$ cat src/rtl/lcv_mul_acc_arb.sv
// lcv_mul_acc_arb: round-robin arbitrated signed multiply-accumulate with per-requester accumulators
module lcv_mul_acc_arb #(
  parameter int NUM_REQ = 4,
  parameter int ID_WIDTH = $clog2(NUM_REQ)
) (
  input  logic                           clk,
  input  logic                           rst,
  input  logic [NUM_REQ-1:0]             req_valid,
  output logic [NUM_REQ-1:0]             req_ready,
  input  logic [NUM_REQ-1:0][15:0]       req_a,
  input  logic [NUM_REQ-1:0][15:0]       req_b,
  input  logic [NUM_REQ-1:0][32:0]       req_c,
  input  logic [NUM_REQ-1:0]             req_acc,
  input  logic [NUM_REQ-1:0]             req_clr,
  output logic                           rsp_valid,
  input  logic                           rsp_ready,
  output logic [32:0]                    rsp_data,
  output logic [ID_WIDTH-1:0]            rsp_id
);
  localparam int PW = $clog2(NUM_REQ);
  logic [PW-1:0] last_q, sel, cand;
  logic [NUM_REQ-1:0] grant;
  logic [NUM_REQ-1:0][32:0] acc_q;
  logic slot_free, accept;
  logic signed [31:0] prod;
  logic [32:0] addend, result;
  // Scan from farthest to nearest so the nearest valid requester after last_q wins.
  always_comb begin
    grant = '0;
    sel = '0;
    cand = '0;
    for (int k = NUM_REQ; k >= 1; k--) begin
      cand = PW'((int'(last_q) + k) % NUM_REQ);
      if (req_valid[cand]) begin
        grant = '0;
        grant[cand] = 1'b1;
        sel = cand;
      end
    end
  end
  assign slot_free = !rsp_valid || rsp_ready;
  assign req_ready = (rst && slot_free) ? grant : '0;
  assign accept = |req_ready;
  assign prod = $signed(req_a[sel]) * $signed(req_b[sel]);
  assign addend = req_clr[sel] ? 33'd0 : req_acc[sel] ? acc_q[sel] : req_c[sel];
  assign result = {prod[31], prod} + addend;
  always_ff @(posedge clk or negedge rst) begin
    if (!rst) begin
      rsp_valid <= 1'b0;
      rsp_data <= '0;
      rsp_id <= '0;
      acc_q <= '0;
      last_q <= PW'(NUM_REQ - 1);
    end else if (accept) begin
      rsp_valid <= 1'b1;
      rsp_data <= result;
      rsp_id <= ID_WIDTH'(sel);
      acc_q[sel] <= result;
      last_q <= sel;
    end else if (rsp_ready) begin
      rsp_valid <= 1'b0;
    end
  end
endmodule
$ cat config.mk
export PLATFORM = ihp-sg13g2
export DESIGN_NAME = lcv_mul_acc_arb
export DESIGN_NICKNAME = d
export VERILOG_FILES = /design/src/rtl/lcv_mul_acc_arb.sv
export SDC_FILE = /design/constraint.sdc
export NUM_CORES = 1
export LEC_CHECK = 0
export BUFFER_PORTS_ARGS = -buffer_cell sg13g2_buf_2
export CAP_MARGIN = 20
export CORE_MARGIN = 20
export CORE_UTILIZATION = 63
export CTS_BUF_LIST = sg13g2_buf_16
export DETAILED_ROUTE_END_ITERATION = 8
export PLACE_DENSITY = 0.88
export REMOVE_ABC_BUFFERS = 1
export SYNTH_ARGS = -nofsm -noshare
export SYNTH_HDL_FRONTEND = slang
export SYNTH_SLANG_ARGS = --single-unit
$ cat constraint.sdc
create_clock -name clk -period 8 [get_ports clk]
set_input_delay 0.4 -clock clk [delete_from_list [all_inputs] [get_ports clk]]
set_output_delay 0.4 -clock clk [all_outputs]
set_load 0.01 [all_outputs]
* Word-level counts from Yosys, hierarchy flattened
Index checks and enable logic that the tools add are counted.
** Operators by class
- $add $sub $neg :: 5
- Multipliers :: 1
- Div/mod/pow operators :: 0
- Order comparisons :: 10
- Equal/unequal tests :: 0
- Shifts and indexed selects :: 0
- Muxes and demuxes :: 44
- Bitwise operators :: 0
- Reduce and logical (&&, ||, !) cells :: 10
** Operator list (number)
- 33-bit 2-to-1 mux :: 5
- 33-bit binary-select mux with 2-bit select :: 2
- 132-bit bitwise mux :: 1
- 33-bit demux with 2-bit select :: 1
- 16-bit binary-select mux with 2-bit select :: 2
- 33-bit adder :: 1
- 16-bit by 16-bit multiplier with 32-bit output :: 1
- 16-bit 2-to-1 mux :: 2
- 4-bit 2-to-1 mux :: 5
- 2-bit by 3-bit < comparator with 1-bit output (second input constant) :: 5
- 1-bit binary-select mux with 2-bit select :: 6
- 1-bit 2-to-1 mux :: 12
- 2-bit by 1-bit >= comparator with 1-bit output (second input constant) :: 5
- 1-bit demux with 2-bit select :: 4
- 2-bit 2-to-1 mux :: 4
- 1-bit logical AND :: 6
- 2-bit by 1-bit adder with 2-bit output (second input constant) :: 2
- 2-bit adder (second input constant) :: 2
- 4-bit OR reduction :: 1
- 2-bit nonzero test :: 1
- 1-bit logical NOT :: 1
- 1-bit logical OR :: 1
** Word-level totals
- Bits in registers :: 170
- Bits in latches :: 0
- RAM bits :: 0
- Memory bits (read-only) :: 0
- Bits of input ports :: 275
- Logic and storage cells :: 78
- Memories :: 0

* Longest topological paths before layout
Gate-level depths: netlist of run 1.
- Depth after elaboration :: 13
- Gate-level depth with buffers :: 56

* Worst setup path before layout of run 1
OpenSTA, ideal clock, no wires.
- Path type :: input-to-reg
- Start :: in req_valid[1]
- End :: reg rsp_data[31]
- Arrival time :: 6023 ps
- Path slack :: 1858 ps
- Cell stages on the path :: 48
- Path buffers :: 11
- Path through :: buf_16 -> nor2b_2 -> a21oi_1 -> o21ai_1 -> buf_8 -> buf_16 -> buf_16 -> buf_16 -> buf_4 -> mux4_1 -> buf_4 -> buf_4 -> nor2_1 -> xnor2_1 -> nor2b_1 -> xnor2_1 -> xor2_1 -> xnor2_1 -> [12 not listed] -> a21oi_2 -> nand2_1 -> a21oi_2 -> o21ai_1 -> a22oi_1 -> or3_1 -> buf_4 -> o21ai_1 -> a221oi_1 -> nor2_2 -> mux2_1 -> nand3b_1 -> xnor2_1 -> xor2_1 -> mux2_1 -> buf_1 -> mux2_1 -> a21o_1
** On the way
- Longest elaborated chain between the ends :: 11
** Ends and longest elaborated chain
- start: declaration :: line 8 : input logic [NUM_REQ-1:0] req_valid,
- branches (longest 11 deep; another with 33-bit adder)
- end signal: assignment :: line 56 : rsp_data <= result;
- end: declaration :: line 17 : output logic [32:0] rsp_data,
Parallel ways; which one is timed is not known. The select of a mux whose other input is x is not followed.
A chain may end at the register's enable or synchronous reset.

* Worst setup path after layout of run 1
- Start :: in req_valid[1]
- End :: reg acc_q[131] (netlist name)
** On the way
- Longest elaborated chain between the ends :: 12
** Ends and longest elaborated chain
- branches (longest 12 deep; another with 33-bit adder)
- end signal: indexed assignment :: line 58 : acc_q[sel] <= result;
- end: declaration :: line 23 : logic [NUM_REQ-1:0][32:0] acc_q;
Parallel ways; which one is timed is not known. The select of a mux whose other input is x is not followed.

==> results_dict.tcl, run 1 <==
set metrics [dict create \
    outcome "finished, violations left" \
    failed_checks "max-fanout violations" \
    gp_congestion 0.5852 \
    fin_nets 4358 \
    clockBufferDepth 3 \
    end_kind "flip-flop" \
    fin_skew_ps 14.91 \
    die_w_microns 320.5 \
    via_per_inst 6.955 \
    cp_max_fo 8 \
    h-tree-depth 5 \
    finalSetupViolations 0 \
    drv_fanout 1 \
    wl_per_cell_microns 28.61 \
    drcViolationCount 0 \
    diodes 0 \
    ioPinCount 315 \
    clkTransAtPathRegs_ps 20 \
    use_metal2_pct 38.35 \
    die_y_microns 320.5 \
    clockRootBuffer "buf_16" \
    nFillCells 3848 \
    ys_types 37 \
    cts_buffers 49 \
    firstDrtPassIters 5 \
    gr-total-overflow 0 \
    period_share_pct 91.53 \
    area_growth_pct 6.126 \
    critPathKind "input pin to flip-flop" \
    grt_pass1_wl_microns 181500 \
    ys_warn_count 1 \
    maxSlewHeadroom_pct 63.04 \
    cpPeakStageDelay_ps 300 \
    gr-usage-metal4_pct 1.241 \
    hold_buffers 0 \
    grt_max_degree 17 \
    synth_seq_area_share_pct 16.80 \
    num_vias 28450 \
    syn_area_sq_um 49580 \
    synth_cells 3863 \
    ys_ff_latch 170 \
    cts_tree "done" \
    timing.final.crit_period_ps 7322 \
    grt_util_all_layers_pct 14.55 \
    wirelength_microns 117100 \
    slew_viol_final 0 \
    syn_area_per_cell_sq_um 12.83 \
    grt_pass1_vias 26490 \
    cp_common_cell "o21ai_1" \
    antenna_found_initial 0 \
    dieArea_sq_um 102700 \
    crit_required_ps 8140 \
    grt_busiest_layer "Metal2" \
    clk_latency_ps 290 \
    hold_viol 0 \
    rsz0062_at_grt "false" \
    rows 73 \
    drt_iter0_markers 2504 \
    initial_core_util_pct 64.10 \
    grtUsagemetal3_pct 20.52 \
    taps 0 \
    finalNonFillerCells 4091 \
    io_buffers 314 \
    drv_cap 0 \
    ant_nets 0 \
    worstPathArrival_ps 7460 \
    start_kind "input pin" \
    coreArea_sq_um 77350 \
    min_path_type "flip-flop to flip-flop" \
    hpwlAfterDp_microns 95220 \
    dp.cells 4013 \
    timing.fmax_ghz 0.1366 \
    clkSinkCount 170 \
    worst_slew_pin_slew_ps 926.8 \
    drive_gt1_share_pct 9.655 \
    cpMaxStageDelayCell "mux4_1" \
]
==> synthesized netlist by cell type, drive strengths merged <==
| cell type | count | share of area (%) |
|---|---|---|
| or4 | 8 | 0.23 |
| nand4 | 57 | 1.3 |
| or2 | 38 | 0.70 |
| buf | 457 | 9.0 |
| or3 | 39 | 1.0 |
| nor3 | 43 | 0.82 |
| nand2b | 67 | 1.2 |
| nand3 | 117 | 2.1 |
| dfrbpq | 170 | 17 |
| nand3b | 9 | 0.23 |
| nor2b | 38 | 0.70 |
| nand2 | 536 | 7.8 |
| mux2 | 166 | 6.1 |
| and2 | 79 | 1.4 |
| xnor2 | 401 | 12 |
| nor2 | 283 | 4.2 |
| nor4 | 22 | 0.48 |
| a22oi | 75 | 1.6 |
| and4 | 10 | 0.29 |
| mux4 | 121 | 9.3 |
| o21ai | 327 | 6.0 |
| a21o | 133 | 3.4 |
| xor2 | 130 | 3.8 |
| inv | 173 | 1.9 |
| a21oi | 252 | 4.7 |
| a221oi | 86 | 2.5 |
| and3 | 26 | 0.67 |
==> per-layer routing <==
layer   wire length (microns)  vias up
Metal5                    394        -
Metal4                  11300       37
Metal1                      -    13850
Metal2                  59180    12960
Metal3                  46190     1608
==> cell usage in the layout, fill, tap and decap left out, types with 121 or more instances in the layout <==
| master | n |
|---|---|
| nand2_1 | 535 |
| xnor2_1 | 401 |
| buf_2 | 328 |
| o21ai_1 | 327 |
| buf_1 | 294 |
| nor2_1 | 281 |
| a21oi_1 | 246 |
| inv_1 | 183 |
| dfrbpq_1 | 170 |
| mux2_1 | 166 |
| a21o_1 | 132 |
| xor2_1 | 130 |
| mux4_1 | 121 |
==> cell type report <==
class | count | area, sq um | area share (%)
multi-input cells | 3063 | 35880 | 68.18
clock inverters | 10 | 54.43 | 0.1034
clock buffers | 49 | 2223 | 4.224
repair buffers | 626 | 5195 | 9.872
flip-flops and latches | 170 | 8328 | 15.83
inverters | 173 | 941.7 | 1.790
==> worst paths after layout <==
check	startpoint	end	slack, ps	depth (start not counted)
worst min-delay path	acc_q[123]	acc_q[123]	280	2
worst min register to register	acc_q[123]	acc_q[123]	280	2
worst max register to register	last_q[1]	acc_q[131]	690	45
min in group asynchronous	rst	rsp_data[1]	340	1
max in group asynchronous	rst	acc_q[130]	5950	8
worst max-delay path	req_valid[1]	acc_q[131]	680	46
==> flip-flops by register name, indices dropped and copies added, names as in the netlist <==
signal     cells
last_q         2
acc_q        132
rsp_valid      1
rsp_id         2
rsp_data      33
==> kinds of logic (layout without fill, tap and decap cells) <==
group	after synthesis	after routing	synth area share, %
buffers and inverters	630	858	10.85
muxes	287	287	15.37
AOI/OAI and AO/OA	873	873	18.23
and+or+nand+nor	1372	1372	23.20
DFF	170	170	16.80
xor gates and xnor gates	531	531	15.55
==> per-stage QoR <==
step	TNS, ps	area, sq um	hold slack, ps	worst slack [ps]	utilization, %
2_1_floorplan	-394660	45140	262.2	-3951	-
3_3_place_gp	0	50170	270.9	586.5	64.86
3_5_place_dp	0	50170	275.3	270.9	64.86
4_1_cts	0	52450	274.8	498.7	67.81
5_1_grt	0	52620	294.9	47.18	68.02
6_report	0	52620	279.2	677.6	68.02
==> critical path, delay by kind of cell <==
family	cells	cell delay, ps
muxes	2	520
xor gates and xnor gates	3	510
AOI/OAI and AO/OA	20	2760
buffers and inverters	9	1230
and+or+nand+nor	12	2010
==> timing repair <==
action,in CTS,in global routing
setup endpoints to repair,0,20
gates resized for setup,0,1
setup buffers,0,19
Power of run 1 is left out: the tool's default activity adds up to more than one toggle a clock period on the data nets, which glitch-free logic cannot reach.
==> run 2: changes to the inputs <==
- CORE_UTILIZATION: 63 -> 23
- HOLD_SLACK_MARGIN: default -> 0.08
- PLACE_DENSITY: 0.88 -> 0.41
==> results_dict.tcl, run 2 (same netlist as run 1, synthesis figures left out) <==
set metrics [dict create \
    clockRootBuffer "buf_16" \
    area_growth_pct 6.770 \
    coreArea_sq_um 213800 \
    wl_metal3_microns 59120 \
    cpPeakStageDelay_ps 390 \
    largest_register_ffs 132 \
    min_path_type "flip-flop to flip-flop" \
    rows 122 \
    grt_pass1_wl_microns 206100 \
    dp.cells 4036 \
    slew_viol_final 0 \
    worstPathArrival_ps 7490 \
    drt_iter0_markers 1407 \
    failed_checks "max-fanout violations" \
    num_vias 26510 \
    drcViolationCount 0 \
    clkSinkCount 170 \
    hold_buffers 0 \
    timing.fmax_ghz 0.1364 \
    start_kind "flip-flop" \
    worst_slew_pin_slew_ps 721.2 \
    drv_cap 0 \
    finalSetupViolations 0 \
    critPathKind "flip-flop to flip-flop" \
    timing.final.crit_period_ps 7330 \
    drive_gt1_share_pct 10.10 \
    period_share_pct 91.62 \
    final.setup.tns_ps 0 \
    end_kind "flip-flop" \
    cts_tree "done" \
    initial_core_util_pct 23.19 \
    ant_nets 0 \
    fin_nets 4385 \
    io_buffers 314 \
    firstDrtPassIters 5 \
    via_per_inst 6.437 \
    wl_per_cell_microns 34.36 \
    fin_skew_ps 13.97 \
    design_area_sq_um 52940 \
    clk_latency_ps 300 \
    wl_metal2_microns 78960 \
    wirelength_microns 141500 \
    diodes 0 \
    hpwlAfterDp_microns 121200 \
    cp_common_cell "o21ai_1" \
    clkTransAtPathRegs_ps 20 \
    gp_congestion 0.5224 \
    grt_max_degree 17 \
    clockBufferDepth 3 \
    hold_viol 0 \
    maxSlewHeadroom_pct 71.24 \
    taps 0 \
    cp_max_fo 8 \
    grt_util_all_layers_pct 6.973 \
    die_w_microns 504.3 \
    grt_pass1_vias 26570 \
    gr-total-overflow 0 \
    path_buf_inv 6 \
    die_y_microns 504.3 \
    largest_register "acc_q" \
    antenna_found_initial 0 \
    crit_required_ps 8160 \
    wl_metal4_microns 3345 \
    ioPinCount 315 \
    mostFrequentLayoutCells "534 x nand2_1, 401 x xnor2_1, 337 x buf_2" \
    top_regs "acc_q: 132 flops, rsp_data: 33 flops" \
    crit_family "compound AO/OA/AOI/OAI gates" \
    cpMaxStageDelayCell "mux4_1" \
    outcome "finished, violations left" \
    drv_fanout 1 \
    cts_buffers 49 \
    h-tree-depth 5 \
    placed_cell_area_sq_um 50370 \
    dieArea_sq_um 254300 \
    finalNonFillerCells 4118 \
    layout_commonest_cell "nand2_1" \
]
-- run 2: layout make-up --
| class | instances | area (sq um) |
|---|---|---|
| clock buffer | 49 | 2223 |
| timing repair buffer | 653 | 5461 |
| clock inverter | 10 | 54.43 |
| multi-input combinational | 3063 | 35930 |
| fill | 15080 | 160900 |
| sequential | 170 | 8328 |
| inverter | 173 | 941.7 |
-- run 2: final timing paths --
check                      depth (start not counted)  slack, ps           to  startpoint
setup / recovery                                  44        670    acc_q[32]   last_q[1]
hold / removal                                     2        280    acc_q[41]   acc_q[41]
setup reg to reg                                  44        670    acc_q[32]   last_q[1]
hold reg to reg                                    2        280    acc_q[41]   acc_q[41]
max in group asynchronous                          8       5960    acc_q[97]         rst
min in group asynchronous                          1        310  rsp_data[4]         rst
-- run 2: worst reg2reg max path: cells and delay by family (launching register included) --
kind,cells,stage delay (ps)
mux,2,650
simple gates,6,720
flops,1,220
compound gates,26,3930
buf+inv,6,940
xor+xnor,4,720
-- run 2: what timing repair did --
action / 4_1_cts / 5_1_grt
gates resized for setup: 0 / 11
setup buffers: 0 / 23
setup endpoints to repair: 0 / 20
-- run 2: metrics by stage --
step / utilization [%] / hold slack, ps / worst slack, ps
global route: 24.76 / 221.9 / -7.121
finish: 24.76 / 281.5 / 670.4
global placement: 23.56 / 271.3 / 128.4
detailed placement: 23.56 / 276.1 / 74.71
CTS: 24.62 / 190.7 / 253.0
floorplan: - / 262.2 / -3951
-- run 2: routing by layer --
metal / vias up / part of all wire (%) / track usage [%]
Metal1: 13900 / - / -
Metal5: - / 0.047 / 0
Metal4: 10 / 2.4 / 0.07101
Metal3: 456 / 42 / 10.76
Metal2: 12150 / 56 / 17.72
Power of run 2 is left out for the same reason.
==> run 3: changes to the inputs <==
- ABC_AREA: default -> 1
==> results_dict.tcl, run 3 <==
set metrics [dict create \
    wirelength_microns 122600 \
    holdWs_ps 292.2 \
    grt_max_degree 17 \
    timing.fmax_ghz 0.1401 \
    h-tree-depth 5 \
    area_growth_pct 8.542 \
    min_path_type "flip-flop to flip-flop" \
    synth_seq_area_share_pct 19.01 \
    wl_metal2_microns 59830 \
    taps 0 \
    firstDrtPassIters 4 \
    worstPathArrival_ps 7320 \
    cpPeakStageDelay_ps 300 \
    r2r_slack_ps 860 \
    crit_required_ps 8180 \
    end_kind "flip-flop" \
    drv_fanout 1 \
    drv_cap 0 \
    largest_register "acc_q" \
    ys_top_cells_by_area "dfrbpq_1 19%, xor2_1 9.4%, nand2_1 8.7%, xnor2_1 8.1%, a21oi_1 8.0%" \
    dieArea_sq_um 227000 \
    gr-total-overflow 0 \
    grt_pass1_wl_microns 180600 \
    cts_setup_buffers 0 \
    timing.final.crit_period_ps 7138 \
    ys_types 35 \
    ys_ff_latch 170 \
    rows 114 \
    slew_viol_final 0 \
    clockRootBuffer "buf_16" \
    ioPinCount 315 \
    antenna_found_initial 2 \
    outcome "finished, violations left" \
    finish.utilization_pct 25.30 \
    top_regs "acc_q: 132 flops, rsp_data: 33 flops" \
    num_vias 24310 \
    gp_congestion 0.5252 \
    largest_register_ffs 132 \
    clkSinkCount 170 \
    mostFrequentLayoutCells "524 x nand2_1, 419 x nor2_1, 387 x a21oi_1" \
    synth_largest_area_cell "dfrbpq_1" \
    syn_area_sq_um 43820 \
    clk_latency_ps 310 \
    initial_core_util_pct 23.31 \
    io_buffers 314 \
    wl_per_cell_microns 29.18 \
    cpMaxStageDelayCell "a21oi_2" \
    wl_metal4_microns 1741 \
    drt_iter0_markers 794 \
    cp_max_fo 8 \
    clkTransAtPathRegs_ps 20 \
    cp_common_cell "nand2_2" \
    yosysTopAreaCellShare_pct 19.01 \
    ant_nets 0 \
    grt_util_all_layers_pct 6.851 \
    synth_most_common_cell "nand2_1" \
    layout_commonest_cell "nand2_1" \
    failed_checks "max-fanout violations" \
    synthFlopType "dfrbpq_1" \
    cts_tree "done" \
    diodes 0 \
    grt_pass1_vias 25680 \
    start_kind "flip-flop" \
    coreArea_sq_um 188000 \
    finalSetupViolations 0 \
    critPathKind "flip-flop to flip-flop" \
    fin_nets 4468 \
    die_y_microns 476.5 \
    hold_buffers 0 \
    drcViolationCount 0 \
    syn_area_per_cell_sq_um 11.64 \
    ys_warn_count 1 \
    cts_buffers 49 \
    maxSlewHeadroom_pct 77.26 \
    period_share_pct 89.22 \
    via_per_inst 5.787 \
    synth_common_cells "524 x nand2_1, 419 x nor2_1, 387 x a21oi_1, 324 x nand3_1, 298 x inv_1" \
    clockBufferDepth 3 \
    cts-resized-gates 0 \
    hpwlAfterDp_microns 106800 \
    worst_slew_pin_slew_ps 570.3 \
    die_w_microns 476.5 \
    hold_viol 0 \
    wl_metal3_microns 60980 \
    rsz0062_at_grt "false" \
    fin_skew_ps 15.75 \
    drive_gt1_share_pct 15.14 \
    synth_cells 3766 \
]
[run 3: worst paths after layout]
check                           from          to  cells after the start
max                        last_q[0]   acc_q[98]                     56
min                        rsp_id[0]   rsp_id[0]                      2
max reg2reg                last_q[0]   acc_q[98]                     56
min reg2reg                rsp_id[0]   rsp_id[0]                      2
max in group asynchronous        rst   acc_q[23]                      7
min in group asynchronous        rst  acc_q[114]                      1
[run 3: per-stage QoR]
stage | instances | TNS [ps] | worst slack [ps] | instance area, sq um
final | 4201 | 0 | 862.1 | 47560
after global routing | 4201 | 0 | 20.60 | 47560
after CTS | 4201 | 0 | 776.6 | 47560
after detailed placement | 4142 | 0 | 790.9 | 45290
after global placement | 4142 | 0 | 766.6 | 45290
after floorplan | 3584 | -215210 | -2409 | 40660
[run 3: worst max-delay path: cells and delay by family (launching register included)]
kind                   cells  cell delay, ps
AND/OR/NAND/NOR           34            3180
AO/OA/AOI/OAI              5             780
XOR/XNOR                  11            1710
buffers and inverters      6            1100
flip-flops                 1             230
[run 3: per-layer routing]
layer,track usage [%],part of all wire (%),vias to the layer above
Metal1,-,-,13010
Metal2,14.97,49,11070
Metal3,12.57,50,222
Metal4,0.03817,1.4,2
Metal5,0,0.011,-
[run 3: final cells by class]
type | instances | area (sq um)
flip-flops and latches | 170 | 8328
clock inverters | 10 | 54.43
clock buffers | 49 | 2223
repair buffers | 558 | 4629
fillers | 13590 | 140500
inverters | 331 | 1927
multi-input cells | 3083 | 30400
[run 3: cells by family (layout without fill, tap and decap cells)]
| group | Yosys count | after routing | synth area share, % |
|---|---|---|---|
| mux | 21 | 21 | 0.8696 |
| buf+inv | 513 | 948 | 11.61 |
| flops | 170 | 170 | 19.01 |
| xor+xnor | 529 | 529 | 17.52 |
| simple gates | 1851 | 1851 | 35.49 |
| compound gates | 682 | 682 | 15.50 |
Power of run 3 is left out for the same reason.
